--- config.mk ---
export PLATFORM = asap7
export DESIGN_NAME = wb_register_file
export DESIGN_NICKNAME = d
export VERILOG_FILES = /design/src/rtl/arm_pkg.sv /design/src/rtl/writeback_mux.sv /design/src/rtl/wb_register_file.sv
export SDC_FILE = /design/constraint.sdc
export NUM_CORES = 1
export LEC_CHECK = 0
export BUFFER_PORTS_ARGS = -buffer_cell BUFx2_ASAP7_75t_R
export CAP_MARGIN = 10
export CORE_MARGIN = 1.5
export CORE_UTILIZATION = 53
export CORNER = WC
export CTS_BUF_LIST = BUFx4_ASAP7_75t_R BUFx8_ASAP7_75t_R
export CTS_CLUSTER_SIZE = 12
export DETAILED_ROUTE_END_ITERATION = 8
export GPL_ROUTABILITY_DRIVEN = 0
export PLACE_DENSITY = 0.84
export SLEW_MARGIN = 20
export SYNTH_ARGS = -nofsm -noshare
export SYNTH_HDL_FRONTEND = slang
export SYNTH_SLANG_ARGS = --single-unit
export TNS_END_PERCENT = 50
--- constraint.sdc ---
# times in ps, capacitances in fF
create_clock -name clk -period 490 [get_ports clk]
set_clock_uncertainty 5 [all_clocks]
set_input_delay 98 -clock clk [delete_from_list [all_inputs] [get_ports clk]]
set_output_delay 98 -clock clk [all_outputs]
set_load 0.5 [all_outputs]
--- src/rtl/arm_pkg.sv ---
// Shared ARM core constants: datapath widths and the
// architectural register numbers with special meaning.
package arm_pkg;

    localparam int DATA_WIDTH = 32;
    localparam int ADDR_WIDTH = 4;
    localparam int NUM_REGS   = 16;

    localparam logic [3:0] REG_PC = 4'd15;
    localparam logic [3:0] REG_LR = 4'd14;
    localparam logic [3:0] REG_SP = 4'd13;

endpackage

--- src/rtl/writeback_mux.sv ---
// Writeback value select: load data or ALU result.
// Shared with the forwarding unit.
module writeback_mux #(
    parameter int WIDTH = 32
) (
    input  logic             select,
    input  logic [WIDTH-1:0] mem_data,
    input  logic [WIDTH-1:0] alu_result,
    output logic [WIDTH-1:0] wb_data
);

    assign wb_data = select ? mem_data : alu_result;

endmodule

--- src/rtl/wb_register_file.sv ---
// ARM register file with integrated writeback: R0-R14 storage,
// R15 reads return PC+8, R15 writes become a PC-redirect pulse.
module wb_register_file
    import arm_pkg::*;
#(
    parameter int DATA_WIDTH = arm_pkg::DATA_WIDTH,
    parameter int NUM_REGS   = arm_pkg::NUM_REGS,
    parameter int ADDR_WIDTH = arm_pkg::ADDR_WIDTH
) (
    input  logic                  clk,
    input  logic                  reset,
    input  logic                  reg_write_enable_in,
    input  logic                  mem_to_reg_select_in,
    input  logic [ADDR_WIDTH-1:0] wb_addr,
    input  logic [DATA_WIDTH-1:0] mem_data,
    input  logic [DATA_WIDTH-1:0] alu_result,
    input  logic [DATA_WIDTH-1:0] pc_plus8,
    input  logic [ADDR_WIDTH-1:0] rn_addr,
    input  logic [ADDR_WIDTH-1:0] rm_addr,
    input  logic [ADDR_WIDTH-1:0] rs_addr,
    output logic [DATA_WIDTH-1:0] rn_data,
    output logic [DATA_WIDTH-1:0] rm_data,
    output logic [DATA_WIDTH-1:0] rs_data,
    output logic [DATA_WIDTH-1:0] wb_data,
    output logic                  pc_write_valid,
    output logic [DATA_WIDTH-1:0] pc_write_data
);

    localparam logic [ADDR_WIDTH-1:0] PC_ADDR = ADDR_WIDTH'(REG_PC);

    logic [DATA_WIDTH-1:0] regs [NUM_REGS-1];
    logic                  wr_gpr;
    logic                  wr_pc;

    writeback_mux #(
        .WIDTH(DATA_WIDTH)
    ) u_wb_mux (
        .select    (mem_to_reg_select_in),
        .mem_data  (mem_data),
        .alu_result(alu_result),
        .wb_data   (wb_data)
    );

    assign wr_pc  = reg_write_enable_in && (wb_addr == PC_ADDR);
    assign wr_gpr = reg_write_enable_in && (wb_addr != PC_ADDR);

    always_ff @(posedge clk) begin
        if (reset) begin
            for (int i = 0; i < NUM_REGS - 1; i++) begin
                regs[i] <= '0;
            end
        end else if (wr_gpr) begin
            regs[wb_addr] <= wb_data;
        end
    end

    // pc_write_data only moves on a redirect so fetch sees a stable value
    always_ff @(posedge clk) begin
        if (reset) begin
            pc_write_valid <= 1'b0;
            pc_write_data  <= '0;
        end else begin
            pc_write_valid <= wr_pc;
            if (wr_pc) begin
                pc_write_data <= wb_data;
            end
        end
    end

    // PC first, then same-cycle bypass, then the array
    function automatic logic [DATA_WIDTH-1:0] read_port(
        input logic [ADDR_WIDTH-1:0] addr
    );
        logic [DATA_WIDTH-1:0] val;
        if (addr == PC_ADDR) begin
            val = pc_plus8;
        end else if (reg_write_enable_in && (addr == wb_addr)) begin
            val = wb_data;
        end else begin
            val = regs[addr];
        end
        return val;
    endfunction

    assign rn_data = read_port(rn_addr);
    assign rm_data = read_port(rm_addr);
    assign rs_data = read_port(rs_addr);

endmodule

==> metrics.txt <==
largest net degree at the start of global routing=102; layout cell share with drive strength beyond 1=38.9%; GRT overflow=0; fin util=60.1%; Worst-path clk slew=23 ps; CTS sink count=513; Routed M3 length=8640 µm; WL/cell=3.50 µm; nets=5,148; I/O pin cnt=277; synth unique cells=40; Reg2Reg Launch Point=regs[5][21]; CP max stage cell=BUFx3; drt pass-1 iters=5; Post-Syn Area=545 µm²; fin crit share=128%; Final Hold Violating Endpoints=0; Clock Latency Late Sink=133 ps; Seq pwr share=39.4%; dpl ws=-114 ps; worst-path cell chain=BUFx8 > BUFx6f > BUFx3 > NAND2x1 > OA211x2 > NOR2x1 > AO21x1 > AND3x1 > OAI22x1 > BUFx3; Max-Cap Viols=0; status=finished with violations; relative slew slack=7.13%; NetSw=735 µW; CP startpoint kind=input port; final worst path period need=626 ps; CP endpoint kind=primary output; crit path DAT=523 ps; CP startpoint=rm_addr[0]; Crit path top cell by count=BUFx3; via-per-instance ratio=9.41; # fillers=4,790; Final setup viols=96; area grow syn2layout=12.5%; f_max=1.60 GHz; PD cells=4190 mW/mm²; GRT Overall Usage=17.5%; H-tree lvl count=3; Seq/Total Area, Yosys=27.4%; Layout Cells excl Fill=5,374; Die Y=35.1 µm; die width=35.1 µm; switching part of the total=28.6%; share of the synthesized area in the top cell type=27.4%; final worst setup slack=-136 ps; hold_sp=reset; CTS root buffer=BUFx8; Post-Place Cells=5,191; TritonCTS Buffers=66; largest cells by area after synthesis=DFFHQNx1 (27%), OAI21x1 (12%), OR3x1 (9.6%); clock power share=34.5%; Synthesized Nets=4,753; Synth warnings=2; number of global-route vias before repair=43,300; Least-Margin Pin Slew=297 ps; RSZ-0062 raised after global routing=yes; total power=2.57 mW; #FFs+latches synth=513; post-synth top area cell=DFFHQNx1; syn avg cell area=0.118 µm²; Initial Util=53.4%; Routed Antenna Nets=0; DRC=0; ys flop type=DFFHQNx1; Async SR Flop Fraction=0%; Via Count=50,600; maximum fanout along the worst path=33; M4 Wirelength=4250 µm; Reg area=150 µm²; slowest stage delay, CP=59 ps; max-slew violation count=0; Cells after Synth=4,637; Core Region=0.00102 mm²; min-delay worst type=in2reg; Cell Int Power=1.82 mW; dpl hpwl=13,300 µm; CTS Buffer Depth=3; full die area=0.00123 mm²; antenna cell count=0; VDD IR-drop max=0.00297 V; failing checks=setup timing; CP Class=in2out; footprint of the multi-input gates=342 µm²; row cnt=118; first-pass GRT wire length=26,600 µm; Crit path required time=387 ps; Port Buffers=276; WL final=18,800 µm; Comb power frac=26.1%; DR iter-0 viols=1,592; P_leak=8510 nW; CTS tree=built; wl on M2=4840 µm
==> sequential cells by signal (all words and copies together), names as in the netlist <==
signal	count
regs	480
pc_write_data	32
pc_write_valid	1
==> worst max-delay path, delay by kind of cell <==
family,cells,cell delay (ps)
AOI/OAI and AO/OA,3,118
buffers and inverters,4,190
and+or+nand+nor,3,85
==> cell type report <==
type,instances,share of cell area [%]
well taps,296,1.41
clock buffers,102,2.70
inverters,216,1.61
repair buffers,893,14.0
clock inverters,12,0.140
multi-input cells,3342,55.8
flip-flops and latches,513,24.4
==> logic make-up after synthesis <==
group,synth area share (%)
DFF,27.4
and+or+nand+nor,24.0
xor gates and xnor gates,0.179
AOI/OAI and AO/OA,38.5
buffers and inverters,9.87
==> cell usage after synthesis (66+ instances only) <==
cell type    n
OR3x1      598
OAI21x1    544
AO21x1     517
DFFHQNx1   513
AND2x2     466
BUFx2      444
OA211x2    289
NAND2x1    277
INVx1      208
AOI22x1    130
AOI21x1     97
BUFx3       94
AND3x1      72
OA21x2      66
==> power by group through the flow <==
stage          clock network, mW  logic [mW]  registers [mW]
6_report                   0.886       0.670            1.01
4_1_cts                    0.877       0.651            1.01
3_3_place_gp                   0       0.633            1.04
5_1_grt                    0.911       0.683            1.01
2_1_floorplan                  0       0.468            1.04
3_5_place_dp                   0       0.638            1.04
==> metrics by stage <==
stage | setup TNS [ps] | hold WS, ps | instance area (µm²)
3_5_place_dp | -9924 | 87.7 | 588
4_1_cts | -11290 | 25.1 | 611
3_3_place_gp | -9704 | 87.4 | 588
5_1_grt | -12328 | 24.7 | 613
6_report | -11046 | 32.1 | 613
2_1_floorplan | -82.7 | 85.9 | 547
==> routing by layer <==
metal	track usage, %	share of wire (%)	vias to the layer above
M7	0.0949	0.058	-
M6	0.283	0.43	2
M5	5.41	5.3	58
M4	9.02	23	944
M3	34.5	46	6160
M2	36.4	26	26200
M1	-	-	17200
==> path summary, 6_finish.rpt <==
| check | endpoint | slack [ps] | cells after the start |
|---|---|---|---|
| worst min-delay path | regs[11][0] | 32 | 4 |
| worst max register to register | regs[5][21] | 250 | 3 |
| worst min register to register | regs[4][29] | 89 | 2 |
| worst max-delay path | rm_data[21] | -136 | 10 |
==> cell usage in the layout (no fill, tap or decap), drive strengths merged, types with 130 or more instances in the layout <==
| cell | n |
|---|---|
| DFFHQN | 513 |
| AOI22 | 130 |
| OR3 | 599 |
| OA211 | 289 |
| NAND2 | 279 |
| BUF | 995 |
| INV | 228 |
| AO21 | 517 |
| OAI21 | 544 |
| AND2 | 468 |
==> timing repair <==
item,in CTS,in global routing
hold endpoints to repair,1,0
pin swaps,275,114
resized for setup,95,46
setup buffers,57,12
hold buffers,1,0
endpoints found under the setup margin,98,98
Note: power is estimated with default switching activity, not from simulation.
